===== src/rtl/pipe_hazard_ctrl.sv =====
// Stall/flush controller for the 5-stage pipeline: memory freeze > redirect > load-use.
// Define PIPE_CTRL_PERF_EN to build the stall_cnt/flush_cnt performance counters.
module pipe_hazard_ctrl #(
  parameter int unsigned FLUSH_CYCLES = 1,
  parameter int unsigned MEM_TIMEOUT  = 255
) (
  input  logic        clk,
  input  logic        rst,
  input  logic        idex_load,
  input  logic [4:0]  idex_rd,
  input  logic [4:0]  ifid_rs1,
  input  logic [4:0]  ifid_rs2,
  input  logic        ifid_use_rs1,
  input  logic        ifid_use_rs2,
  input  logic        branch_taken,
  input  logic        dmem_busy,
  output logic        pc_we,
  output logic        ifid_we,
  output logic        ifid_flush,
  output logic        hazard_detection,
  output logic        idex_flush,
  output logic        stall_all,
  output logic        mem_timeout,
  output logic [31:0] stall_cnt,
  output logic [31:0] flush_cnt
);

  typedef enum logic [1:0] {
    RUN      = 2'd0,
    FLUSH    = 2'd1,
    MEM_WAIT = 2'd2
  } state_t;

  state_t      state, state_next, ret_state, eff_state;
  logic [1:0]  flush_left, flush_left_next;
  logic [7:0]  wait_cnt, wait_inc;
  logic        mem_timeout_q;
  logic        lu;
  logic        stall_inc, flush_inc;
  logic        pc_we_c, ifid_we_c, ifid_flush_c, hazard_c, idex_flush_c, stall_all_c;

  assign lu = idex_load && (idex_rd != 5'd0) &&
              ((ifid_use_rs1 && (idex_rd == ifid_rs1)) ||
               (ifid_use_rs2 && (idex_rd == ifid_rs2)));

  assign wait_inc = (wait_cnt == 8'd255) ? 8'd255 : wait_cnt + 8'd1;

  always_comb begin
    state_next      = state;
    flush_left_next = flush_left;
    pc_we_c         = 1'b0;
    ifid_we_c       = 1'b0;
    ifid_flush_c    = 1'b0;
    hazard_c        = 1'b0;
    idex_flush_c    = 1'b0;
    stall_all_c     = 1'b0;
    stall_inc       = 1'b0;
    flush_inc       = 1'b0;
    // The first non-busy cycle after a wait behaves as the resumed state, so
    // a branch that was frozen in EX is acted on without an extra dead cycle.
    eff_state = (state == MEM_WAIT) ? ret_state : state;

    if (dmem_busy) begin
      stall_all_c = 1'b1;
      stall_inc   = 1'b1;
      state_next  = MEM_WAIT;
    end else begin
      case (eff_state)
        FLUSH: begin
          pc_we_c         = 1'b1;
          ifid_we_c       = 1'b1;
          ifid_flush_c    = 1'b1;
          idex_flush_c    = 1'b1;
          flush_left_next = (flush_left == 2'd0) ? 2'd0 : flush_left - 2'd1;
          state_next      = (flush_left <= 2'd1) ? RUN : FLUSH;
        end
        default: begin
          state_next = RUN;
          if (branch_taken) begin
            pc_we_c      = 1'b1;
            ifid_we_c    = 1'b1;
            ifid_flush_c = 1'b1;
            idex_flush_c = 1'b1;
            flush_inc    = 1'b1;
            if (FLUSH_CYCLES > 1) begin
              state_next      = FLUSH;
              flush_left_next = 2'(FLUSH_CYCLES - 1);
            end
          end else if (lu) begin
            hazard_c  = 1'b1;
            stall_inc = 1'b1;
          end else begin
            pc_we_c   = 1'b1;
            ifid_we_c = 1'b1;
          end
        end
      endcase
    end
  end

  always_ff @(posedge clk or posedge rst) begin
    if (rst) begin
      state         <= RUN;
      ret_state     <= RUN;
      flush_left    <= 2'd0;
      wait_cnt      <= 8'd0;
      mem_timeout_q <= 1'b0;
    end else begin
      state      <= state_next;
      flush_left <= flush_left_next;
      if (dmem_busy && (state != MEM_WAIT))
        ret_state <= state;
      if (dmem_busy) begin
        wait_cnt <= wait_inc;
        if (wait_inc == 8'(MEM_TIMEOUT))
          mem_timeout_q <= 1'b1;
      end else begin
        wait_cnt <= 8'd0;
      end
    end
  end

  assign pc_we            = pc_we_c      & ~rst;
  assign ifid_we          = ifid_we_c    & ~rst;
  assign ifid_flush       = ifid_flush_c & ~rst;
  assign hazard_detection = hazard_c     & ~rst;
  assign idex_flush       = idex_flush_c & ~rst;
  assign stall_all        = stall_all_c  & ~rst;
  assign mem_timeout      = mem_timeout_q & ~rst;

`ifdef PIPE_CTRL_PERF_EN
  logic [31:0] stall_q, flush_q;

  always_ff @(posedge clk or posedge rst) begin
    if (rst) begin
      stall_q <= 32'd0;
      flush_q <= 32'd0;
    end else begin
      if (stall_inc) stall_q <= stall_q + 32'd1;
      if (flush_inc) flush_q <= flush_q + 32'd1;
    end
  end

  assign stall_cnt = stall_q;
  assign flush_cnt = flush_q;
`else
  logic unused_perf;
  assign unused_perf = stall_inc ^ flush_inc;
  assign stall_cnt   = 32'h0;
  assign flush_cnt   = 32'h0;
`endif

endmodule


===== config.mk =====
export PLATFORM = ihp-sg13g2
export DESIGN_NAME = pipe_hazard_ctrl
export DESIGN_NICKNAME = d
export VERILOG_FILES = /design/src/rtl/pipe_hazard_ctrl.sv
export SDC_FILE = /design/constraint.sdc
export NUM_CORES = 1
export LEC_CHECK = 0
export ABC_AREA = 1
export BUFFER_PORTS_ARGS = -buffer_cell sg13g2_buf_2
export CORE_MARGIN = 20
export CORE_UTILIZATION = 43
export DETAILED_ROUTE_END_ITERATION = 6
export PLACE_DENSITY = 0.85
export SLEW_MARGIN = 40
export SYNTH_ARGS = -nofsm -noshare
export SYNTH_HDL_FRONTEND = slang
export SYNTH_SLANG_ARGS = --single-unit

===== constraint.sdc =====
create_clock -name clk -period 1.55 [get_ports clk]
set_input_delay 0.465 -clock clk [delete_from_list [all_inputs] [get_ports clk]]
set_output_delay 0.465 -clock clk [all_outputs]
set_load 0.01 [all_outputs]

==> results of run 1 <==
worst min path at each step:
stage,startpoint,endpoint,slack (ns),cells after the start
after floorplan,flush_left[1]$_DFFE_PP0P_,flush_left[1]$_DFFE_PP0P_,0.25,2
after global placement,flush_left[1]$_DFFE_PP0P_,flush_left[1]$_DFFE_PP0P_,0.26,2
after detailed placement,flush_left[1]$_DFFE_PP0P_,flush_left[1]$_DFFE_PP0P_,0.27,2
after CTS,flush_left[1]$_DFFE_PP0P_,flush_left[1]$_DFFE_PP0P_,0.28,2
after global routing,flush_left[1]$_DFFE_PP0P_,flush_left[1]$_DFFE_PP0P_,0.31,2
final,flush_left[1]$_DFFE_PP0P_,flush_left[1]$_DFFE_PP0P_,0.28,2
worst max-delay path: cells and delay by family:
kind	cells	cell delay [ns]
compound gates	1	0.10
xor+xnor	1	0.10
buf+inv	2	0.16
simple gates	4	0.34
routing by layer:
metal   track usage, %  up-vias  wire length, um
Metal4               0        0               99
Metal2           15.68      407             2817
Metal3           7.858       12             1997
Metal1               -      542                -
Metal5               0        -                0
layout make-up:
cell class / count / area (sq um)
Timing Repair Buffer: 41 / 430.0
Fill cell: 266 / 1887
Clock buffer: 5 / 72.58
Inverter: 23 / 139.7
Clock inverter: 1 / 5.443
Sequential cell: 15 / 734.8
Tie cell: 64 / 464.5
Multi-Input combinational cell: 77 / 738.5
power breakdown:
group | internal (mW) | total (mW) | switching (mW)
logic | 0.0472 | 0.125 | 0.0781
registers | 0.518 | 0.522 | 0.00399
clock network | 0.120 | 0.214 | 0.0938
total | 0.685 | 0.861 | 0.176
sequential cells by signal, indices dropped and copies added, names as in the netlist:
signal	cells
mem_timeout_q	1
ret_state	2
wait_cnt	8
state	2
flush_left	2
cells by family (layout without fill, tap and decap cells):
| family | Yosys count | after routing |
|---|---|---|
| xor gates and xnor gates | 7 | 7 |
| other | 1 | 64 |
| DFF | 15 | 15 |
| buffers and inverters | 90 | 70 |
| AOI/OAI and AO/OA | 17 | 17 |
| and+or+nand+nor | 53 | 53 |
metrics by stage:
step / total power, mW / instances / instance area (sq um) / hold WS, ns
after CTS: 0.8508 / 226 / 2546 / 0.2797
after floorplan: 0.6230 / 246 / 2555 / 0.2487
after global placement: 0.6305 / 220 / 2417 / 0.2634
after global routing: 0.8951 / 226 / 2586 / 0.3128
after detailed placement: 0.6325 / 220 / 2417 / 0.2690
final: 0.8614 / 226 / 2586 / 0.2767
cell usage in the layout, fill, tap and decap left out, types with 5 or more instances in the layout:
| master | synthesis | routed |
|---|---|---|
| tielo | 1 | 64 |
| buf_2 | 0 | 25 |
| inv_1 | 22 | 22 |
| nor2_1 | 20 | 19 |
| dfrbpq_1 | 15 | 15 |
| nand2_1 | 14 | 14 |
| buf_1 | 67 | 12 |
| a21oi_1 | 9 | 8 |
| xnor2_1 | 5 | 5 |
| nand4_1 | 5 | 5 |
| buf_4 | 0 | 5 |
what timing repair did:
action	CTS	global route
endpoints found under the setup margin	3	3
resized for setup	3	5
pin swaps	5	5
hold buffers	0	0
==> impl_metrics.py, run 1 <==
metrics = {
    "outcome": {
        "status": "finished, violations left",
        "violations": "setup timing",
    },
    "detailed_routing": {
        "drc": 0,
        "drt_iter0_drc": 51,
        "totalWireLength_um": 4914,
        "viasPerCell": 4.252,
        "num_vias": 961,
        "ant_nets": 0,
        "firstDrtPassIters": 4,
        "wl_per_cell_um": 21.74,
    },
    "critical_path": {
        "crit_type": "in2out",
        "reg2reg_slack_ns": 0.38,
        "r2r_end": "mem_timeout_q$_DFFE_PP0P_",
        "crit_path_start_kind": "input pin",
        "setup.worst_path.start": "ifid_rs1[2]",
        "cp.required_ns": 1.08,
        "crit_chain": "buf_16 > xor2_1 > a221oi_1 > nand4_1 > nand2_1 > nand2_1 > nor2_1 > buf_2",
        "max_stage_delay_ns": 0.13,
        "endpoint_kind": "primary output",
        "cp_slowest_cell": "nand4_1",
        "crit_arrival_ns": 1.16,
        "cp_max_fo": 2,
        "ff2ff_path_depth": 8,
        "critPathMostFrequentCell": "nand2_1",
        "r2r-start": "wait_cnt[0]$_DFF_PP0_",
        "crit_end": "hazard_detection",
    },
    "cts": {
        "postCtsSetupBuffers": 0,
        "cts_root_buf": "buf_4",
        "h-tree-depth": 2,
        "clk_path_buf_depth": 2,
        "numCtsBuffers": 5,
        "insertion_delay_ns": 0.18,
        "clock_sinks": 15,
        "cts_tree": "done",
        "clkTransAtPathRegs_ns": 0.04,
    },
    "floorplanning": {
        "core_area_sq_um": 4473,
        "initial_core_util_pct": 46.86,
        "rows": 17,
        "io-pin-count": 93,
        "die_area_sq_um": 12060,
        "die_x_um": 109.8,
        "die_y_um": 109.8,
        "well_tap_count": 0,
    },
    "logic_synthesis": {
        "ys_warn_count": 1,
        "syn_avg_cell_area_sq_um": 11.45,
        "synth_top_cells_by_count": "67 x buf_1, 22 x inv_1, 20 x nor2_1, 15 x dfrbpq_1, 14 x nand2_1",
        "synth_xor_area_share_pct": 4.849,
        "synth_area_leaders": "dfrbpq_1 35%, buf_1 23%, nor2_1 6.9%",
        "synth_seq_cells": 15,
        "synth_top_area_share_pct": 35.07,
        "synth.most_common_cell": "buf_1",
        "synth.mux.area_fraction_pct": 0,
        "synth_ff_type": "dfrbpq_1",
        "yosys.area_share.simple_pct": 21.65,
        "synth-compound-area-share_pct": 8.308,
        "syn_inst": 183,
        "ys_seq_area_share_pct": 35.07,
        "yosysUniqueCellTypes": 22,
        "synth_comb_area_leader": "buffers and inverters",
        "yosysTopAreaCell": "dfrbpq_1",
        "synthesis.area_sq_um": 2096,
    },
    "placement": {
        "gp_congestion": 0.5391,
        "port_buffers": 28,
        "place_ws_ns": -0.06821,
        "dp_hpwl_um": 4311,
    },
    "global_routing": {
        "grt_pass1_wl_um": 7077,
        "antenna_found_initial": 0,
        "grt_pass1_vias": 1005,
        "grt_max_degree": 8,
        "global_route.usage.total_pct": 5.625,
        "overflow": 0,
    },
    "run": {
        "maxCapViolCount": 0,
    },
    "power_and_ir_drop": {
        "ir_drop_v": 0.002584,
        "p_leak_nw": 128.8,
        "powerDensity_nw_per_um2": 333.1,
    },
    "sta": {
        "fin_skew_ns": 0.001055,
        "grt_setup_unrepaired": "yes",
        "fin_ws_ns": -0.07623,
        "setup_violations": 3,
        "layout_min_cycle_time_ns": 1.626,
        "finalSetupTns_ns": -0.1135,
        "maxSlewViolCount": 0,
        "hold_viol": 0,
        "fmax_mhz": 614.9,
        "relSlewSlack_pct": 91.50,
        "worstMarginPinSlew_ns": 0.2131,
        "finalCritPeriodShare_pct": 104.9,
        "drv_fanout": 0,
    },
    "finish": {
        "final_util_pct": 57.81,
        "antenna_cells": 0,
        "drive_gt1_share_pct": 18.58,
        "area_growth_pct": 23.38,
        "nNetsFinal": 249,
    },
    "min_path": {
        "hold_path_class": "reg2reg",
    },
}
No activity file was read; power rests on OpenSTA's default activity.
==> run 2: changes to the inputs <==
Settings changed: ABC_AREA 1 to not set, CORE_UTILIZATION 43 to 42.
==> run 2 against run 1 <==
The flow still finishes with violations (setup timing). Synthesized cell count is 17% lower. Core utilization is 2.4 points lower. Sequential share of layout area is 2.1 points higher. Largest power group unchanged.
==> impl_metrics.py, run 2 <==
metrics = {
    "critical_path": {
        "crit_type": "in2out",
        "endpoint_kind": "primary output",
        "r2r-start": "wait_cnt[2]$_DFF_PP0_",
        "cp_max_fo": 3,
        "reg2reg_slack_ns": 0.52,
        "crit_path_start_kind": "input pin",
        "crit_arrival_ns": 1.24,
        "cp.required_ns": 1.08,
        "r2r_end": "wait_cnt[0]$_DFF_PP0_",
        "ff2ff_path_depth": 4,
    },
    "finish": {
        "antenna_cells": 0,
        "layout_commonest_cell": "tielo",
        "largest-register": "wait_cnt",
        "drive_gt1_share_pct": 20.53,
        "most-common-layout-cells": "64 x tielo, 30 x buf_2, 15 x dfrbpq_1",
        "stdcell_count": 190,
        "stdcell_area_sq_um": 2410,
        "final_util_pct": 55.40,
        "area_growth_pct": 24.00,
        "largest_reg_flops": 8,
        "nNetsFinal": 213,
    },
    "min_path": {
        "hold_depth": 2,
        "hold_path_class": "reg2reg",
        "hp-start": "mem_timeout_q$_DFFE_PP0P_",
        "holdPathEnd": "mem_timeout_q$_DFFE_PP0P_",
    },
    "floorplanning": {
        "initial_core_util_pct": 44.68,
        "die_x_um": 108.0,
        "core_area_sq_um": 4349,
        "io-pin-count": 93,
        "die_area_sq_um": 11670,
        "rows": 17,
        "die_y_um": 108.0,
        "well_tap_count": 0,
    },
    "logic_synthesis": {
        "synth_comb_area_leader": "buffers and inverters",
        "synth_xor_area_share_pct": 9.711,
        "synth_seq_cells": 15,
        "synth.most_common_cell": "buf_1",
        "yosysTopAreaCell": "dfrbpq_1",
        "yosys.area_share.simple_pct": 16.99,
        "synth_top_cells_by_count": "66 x buf_1, 15 x dfrbpq_1, 9 x xor2_1, 8 x a21oi_1, 7 x inv_1",
        "ys_seq_area_share_pct": 37.82,
        "synth_area_leaders": "dfrbpq_1 38%, buf_1 25%, xor2_1 6.7%",
        "synth_ff_type": "dfrbpq_1",
        "syn_avg_cell_area_sq_um": 12.78,
        "synth-compound-area-share_pct": 7.559,
        "syn_inst": 152,
        "synthesis.area_sq_um": 1943,
        "synth_top_area_share_pct": 37.82,
        "yosysUniqueCellTypes": 24,
        "synth.mux.area_fraction_pct": 0.9337,
        "ys_warn_count": 1,
    },
    "placement": {
        "dp_hpwl_um": 3870,
        "dp_cells": 184,
        "port_buffers": 28,
        "gp_congestion": 0.5648,
        "placed_cell_area_sq_um": 2234,
    },
    "run": {
        "maxCapViolCount": 0,
    },
    "global_routing": {
        "overflow": 0,
        "top_usage_layer": "Metal2",
        "grt_pass1_wl_um": 7156,
        "antenna_found_initial": 0,
        "grt_use_metal4_pct": 0,
        "grt_util_metal2_pct": 15.74,
        "global_route.usage.total_pct": 5.774,
        "grt_max_degree": 8,
        "grt_pass1_vias": 891,
        "use_metal3_pct": 8.343,
    },
    "power_and_ir_drop": {
        "ir_drop_v": 0.001146,
        "total_power_mw": 0.7991,
        "p_leak_nw": 134.0,
        "powerDensity_nw_per_um2": 331.6,
    },
    "detailed_routing": {
        "num_vias": 823,
        "drc": 0,
        "viasPerCell": 4.332,
        "drt_iter0_drc": 51,
        "dr_wl_metal4_um": 47,
        "wl_per_cell_um": 24.93,
        "wl_metal2_um": 2823,
        "dr_wl_metal3_um": 1866,
        "firstDrtPassIters": 4,
        "ant_nets": 0,
        "totalWireLength_um": 4737,
    },
    "sta": {
        "hold_viol": 0,
        "layout_min_cycle_time_ns": 1.702,
        "worstMarginPinSlew_ns": 0.2270,
        "setup_violations": 3,
        "maxSlewViolCount": 0,
        "finalCritPeriodShare_pct": 109.8,
        "fin_skew_ns": 0.006148,
        "drv_fanout": 0,
        "grt_setup_unrepaired": "yes",
        "relSlewSlack_pct": 90.94,
        "fin_ws_ns": -0.1519,
        "fmax_mhz": 587.6,
    },
    "cts": {
        "insertion_delay_ns": 0.17,
        "clock_sinks": 15,
        "numCtsBuffers": 5,
        "cts_root_buf": "buf_2",
        "clkTransAtPathRegs_ns": 0.05,
        "h-tree-depth": 2,
        "cts_tree": "done",
        "postCtsSetupBuffers": 0,
        "clk_path_buf_depth": 2,
    },
    "outcome": {
        "status": "finished, violations left",
        "violations": "setup timing",
    },
}
[run 2: cell count changes after synthesis, moves of 3 or more]
cell      before  now
inv_1         22    7
nor2_1        20    5
nand2_1       14    4
xor2_1         2    9
and2_1         0    5
a221oi_1       3    0
nand4_1        5    2
nor4_1         0    3
[run 2: cell type report]
cell class,instances,area (sq um)
Tie cell,64,464.5
Multi-Input combinational cell,63,713.1
Sequential cell,15,734.8
Inverter,7,38.10
Clock buffer,5,45.36
Clock inverter,1,5.443
Fill cell,241,1940
Timing Repair Buffer,35,408.2
[run 2: kinds of logic (layout without fill, tap and decap cells)]
kind of cell           Yosys count  after routing
buffers and inverters           73             48
AND/OR/NAND/NOR                 34             34
AO/OA/AOI/OAI                   15             15
flip-flops                      15             15
XOR/XNOR                        13             13
other                            1             64
multiplexers                     1              1
[run 2: worst max path at each step]
stage               depth (start not counted)  slack, ns        from               end
floorplan                                   5    -0.0005  idex_rd[4]  hazard_detection
global placement                            7      -0.19  idex_rd[2]  hazard_detection
detailed placement                          8      -0.21  idex_rd[2]             pc_we
CTS                                         8      -0.15  idex_rd[4]             pc_we
global route                                8      -0.20  idex_rd[4]             pc_we
finish                                      8      -0.15  idex_rd[4]             pc_we
[run 2: power by group]
part | switching [mW] | total [mW] | internal, mW
registers | 0.00459 | 0.526 | 0.522
clock network | 0.0815 | 0.147 | 0.0656
logic | 0.0759 | 0.125 | 0.0495
[run 2: critical path, stage by stage]
cell,delay (ns)
buf_16,0.06
xor2_1,0.11
nor4_2,0.16
a22oi_1,0.11
nor3_2,0.12
buf_2,0.10
nor3_2,0.03
buf_2,0.08
[run 2: per-stage QoR]
stage          setup TNS [ns]  worst slack [ns]  hold WS [ns]
2_1_floorplan      -0.0004832        -0.0004832        0.2544
3_3_place_gp          -0.5621           -0.1908        0.2638
3_5_place_dp          -0.6149           -0.2091        0.2727
4_1_cts               -0.4158           -0.1454        0.2880
5_1_grt               -0.6025           -0.2030        0.3156
6_report              -0.4442           -0.1519        0.2903
[run 2: layer usage]
| metal | up-vias | share of wire (%) |
|---|---|---|
| Metal1 | 452 | - |
| Metal2 | 353 | 60 |
| Metal3 | 18 | 39 |
| Metal4 | 0 | 0.99 |
| Metal5 | - | 0 |
[run 2: timing repair]
action                     4_1_cts  5_1_grt
gates resized for setup          8        1
setup endpoints to repair        3        3
hold buffers                     0        0
gates cloned                     0        0
pin swaps                       10        8
==> run 3: changes to the inputs <==
Settings changed: CELL_PAD_IN_SITES_DETAIL_PLACEMENT set to 0, CELL_PAD_IN_SITES_GLOBAL_PLACEMENT set to 1, CORE_UTILIZATION 42 to 29, REMOVE_ABC_BUFFERS set to 1, SLEW_MARGIN 40 to 5.
==> run 3 against run 2 <==
The flow still finishes with violations (setup timing). Critical path depth is 1 lower. Non-clock buffer count did not move. Global-route usage decreased by 1.3 points. Cell count stayed put. Wire length fell by 1.1%. Combinational power about the same. Critical path type unchanged.
==> impl_metrics.py, run 3 (synthesized netlist as in run 2, its figures left out) <==
metrics = {
    "cts": {
        "cts_hold_buf": 0,
        "numCtsBuffers": 5,
        "insertion_delay_ns": 0.18,
        "cts_root_buf": "buf_4",
        "h-tree-depth": 2,
        "clock_sinks": 15,
        "cts_tree": "done",
        "clkTransAtPathRegs_ns": 0.03,
        "clk_path_buf_depth": 2,
    },
    "sta": {
        "grt_setup_unrepaired": "yes",
        "fin_skew_ns": 0.001467,
        "maxSlewViolCount": 0,
        "layout_min_cycle_time_ns": 1.659,
        "hold_viol": 0,
        "fmax_mhz": 602.7,
        "setup_violations": 3,
        "fin_ws_ns": -0.1091,
        "finalCritPeriodShare_pct": 107.0,
        "relSlewSlack_pct": 91.61,
        "drv_fanout": 0,
        "worstMarginPinSlew_ns": 0.2104,
    },
    "critical_path": {
        "crit_arrival_ns": 1.19,
        "max_stage_delay_ns": 0.20,
        "crit_buf_inv": 3,
        "endpoint_kind": "primary output",
        "crit_path_start_kind": "input pin",
        "crit_type": "in2out",
        "crit_family": "simple AND/OR/NAND/NOR gates",
        "cp_slowest_cell": "or4_1",
        "crit_chain": "buf_16 > or4_1 > o21ai_1 > nor3_2 > buf_1 > nor3_2 > buf_2",
        "critPathMostFrequentCell": "nor3_2",
        "cp_max_fo": 3,
        "cp.required_ns": 1.08,
    },
    "detailed_routing": {
        "drc": 0,
        "ant_nets": 0,
        "viasPerCell": 4.158,
        "num_vias": 790,
        "drt_iter0_drc": 38,
        "firstDrtPassIters": 3,
        "wl_per_cell_um": 24.67,
        "totalWireLength_um": 4687,
    },
    "floorplanning": {
        "die_x_um": 121.9,
        "io-pin-count": 93,
        "core_area_sq_um": 6169,
        "initial_core_util_pct": 31.50,
        "die_area_sq_um": 14850,
        "rows": 20,
        "die_y_um": 121.9,
        "well_tap_count": 0,
    },
    "global_routing": {
        "global_route.usage.total_pct": 4.453,
        "grt_pass1_vias": 879,
        "top_usage_layer": "Metal2",
        "grt_util_metal2_pct": 10.67,
        "antenna_found_initial": 0,
        "grt_pass1_wl_um": 6616,
        "grt_max_degree": 8,
        "use_metal3_pct": 7.499,
        "grt_use_metal4_pct": 0,
        "overflow": 0,
    },
    "finish": {
        "stdcell_count": 190,
        "largest_reg_flops": 8,
        "layout_commonest_cell": "tielo",
        "most-common-layout-cells": "64 x tielo, 22 x buf_2, 15 x dfrbpq_1",
        "area_growth_pct": 26.80,
        "largest-register": "wait_cnt",
        "final_util_pct": 39.94,
        "drive_gt1_share_pct": 20.00,
        "nNetsFinal": 213,
        "antenna_cells": 0,
    },
    "placement": {
        "port_buffers": 28,
        "dp_hpwl_um": 4072,
        "dp_cells": 183,
        "gp_congestion": 0.6013,
    },
    "outcome": {
        "status": "finished, violations left",
        "violations": "setup timing",
    },
    "min_path": {
        "hold_path_class": "reg2reg",
    },
    "power_and_ir_drop": {
        "ir_drop_v": 0.001026,
        "p_leak_nw": 239.4,
        "powerDensity_nw_per_um2": 350.2,
    },
    "run": {
        "maxCapViolCount": 0,
    },
}
-- run 3: cell type report --
type / instances / area (sq um)
fill: 409 / 3705
sequential: 15 / 734.8
multi-input combinational: 63 / 713.1
tie: 64 / 464.5
timing repair buffer: 35 / 435.5
clock buffer: 5 / 72.58
inverter: 7 / 38.10
clock inverter: 1 / 5.443
-- run 3: per-layer routing --
layer | wire [um] | share of wire [%]
Metal5 | 0 | 0
Metal2 | 2542 | 54
Metal3 | 2140 | 46
Metal4 | 4 | 0.085
-- run 3: worst reg2reg max path, delay by kind of cell, from the launching register on --
family,cells,stage delay (ns)
AOI/OAI and AO/OA,1,0.12
and+or+nand+nor,3,0.55
DFF,1,0.21
-- run 3: final timing paths --
check	start	end	slack, ns	depth (start not counted)
max in group asynchronous	rst	ret_state[0]$_DFFE_PP0P_	0.62	4
hold reg to reg	flush_left[1]$_DFFE_PP0P_	flush_left[1]$_DFFE_PP0P_	0.28	2
setup reg to reg	wait_cnt[2]$_DFF_PP0_	wait_cnt[0]$_DFF_PP0_	0.54	4
setup / recovery	idex_rd[3]	ifid_we	-0.11	7
min in group asynchronous	rst	flush_left[1]$_DFFE_PP0P_	0.69	3
hold / removal	flush_left[1]$_DFFE_PP0P_	flush_left[1]$_DFFE_PP0P_	0.28	2
-- run 3: repair_timing --
action,4_1_cts,5_1_grt
endpoints found under the setup margin,3,3
pin swaps,6,0
gates resized for setup,8,3
hold endpoints to repair,0,0
setup buffers,1,0
-- run 3: report_power, final --
part           total (mW)  switching (mW)  internal, mW
Sequential          0.528         0.00461         0.524
Combinational       0.126          0.0736        0.0528
Clock               0.208          0.0880         0.120
Total               0.863           0.166         0.696
-- run 3: metrics by stage --
step                      power, mW  cell area, sq um  setup TNS, ns  hold WS [ns]  setup slack, ns
after floorplan              0.5948              1921              0        0.2544          0.01812
after global placement       0.6342              2219        -0.4606        0.2666          -0.1731
after detailed placement     0.6343              2219        -0.5152        0.2763          -0.2028
after CTS                    0.8597              2413        -0.3513        0.2859          -0.1198
after global routing         0.9021              2464        -0.5249        0.3010          -0.1767
final                        0.8628              2464        -0.3206        0.2818          -0.1091
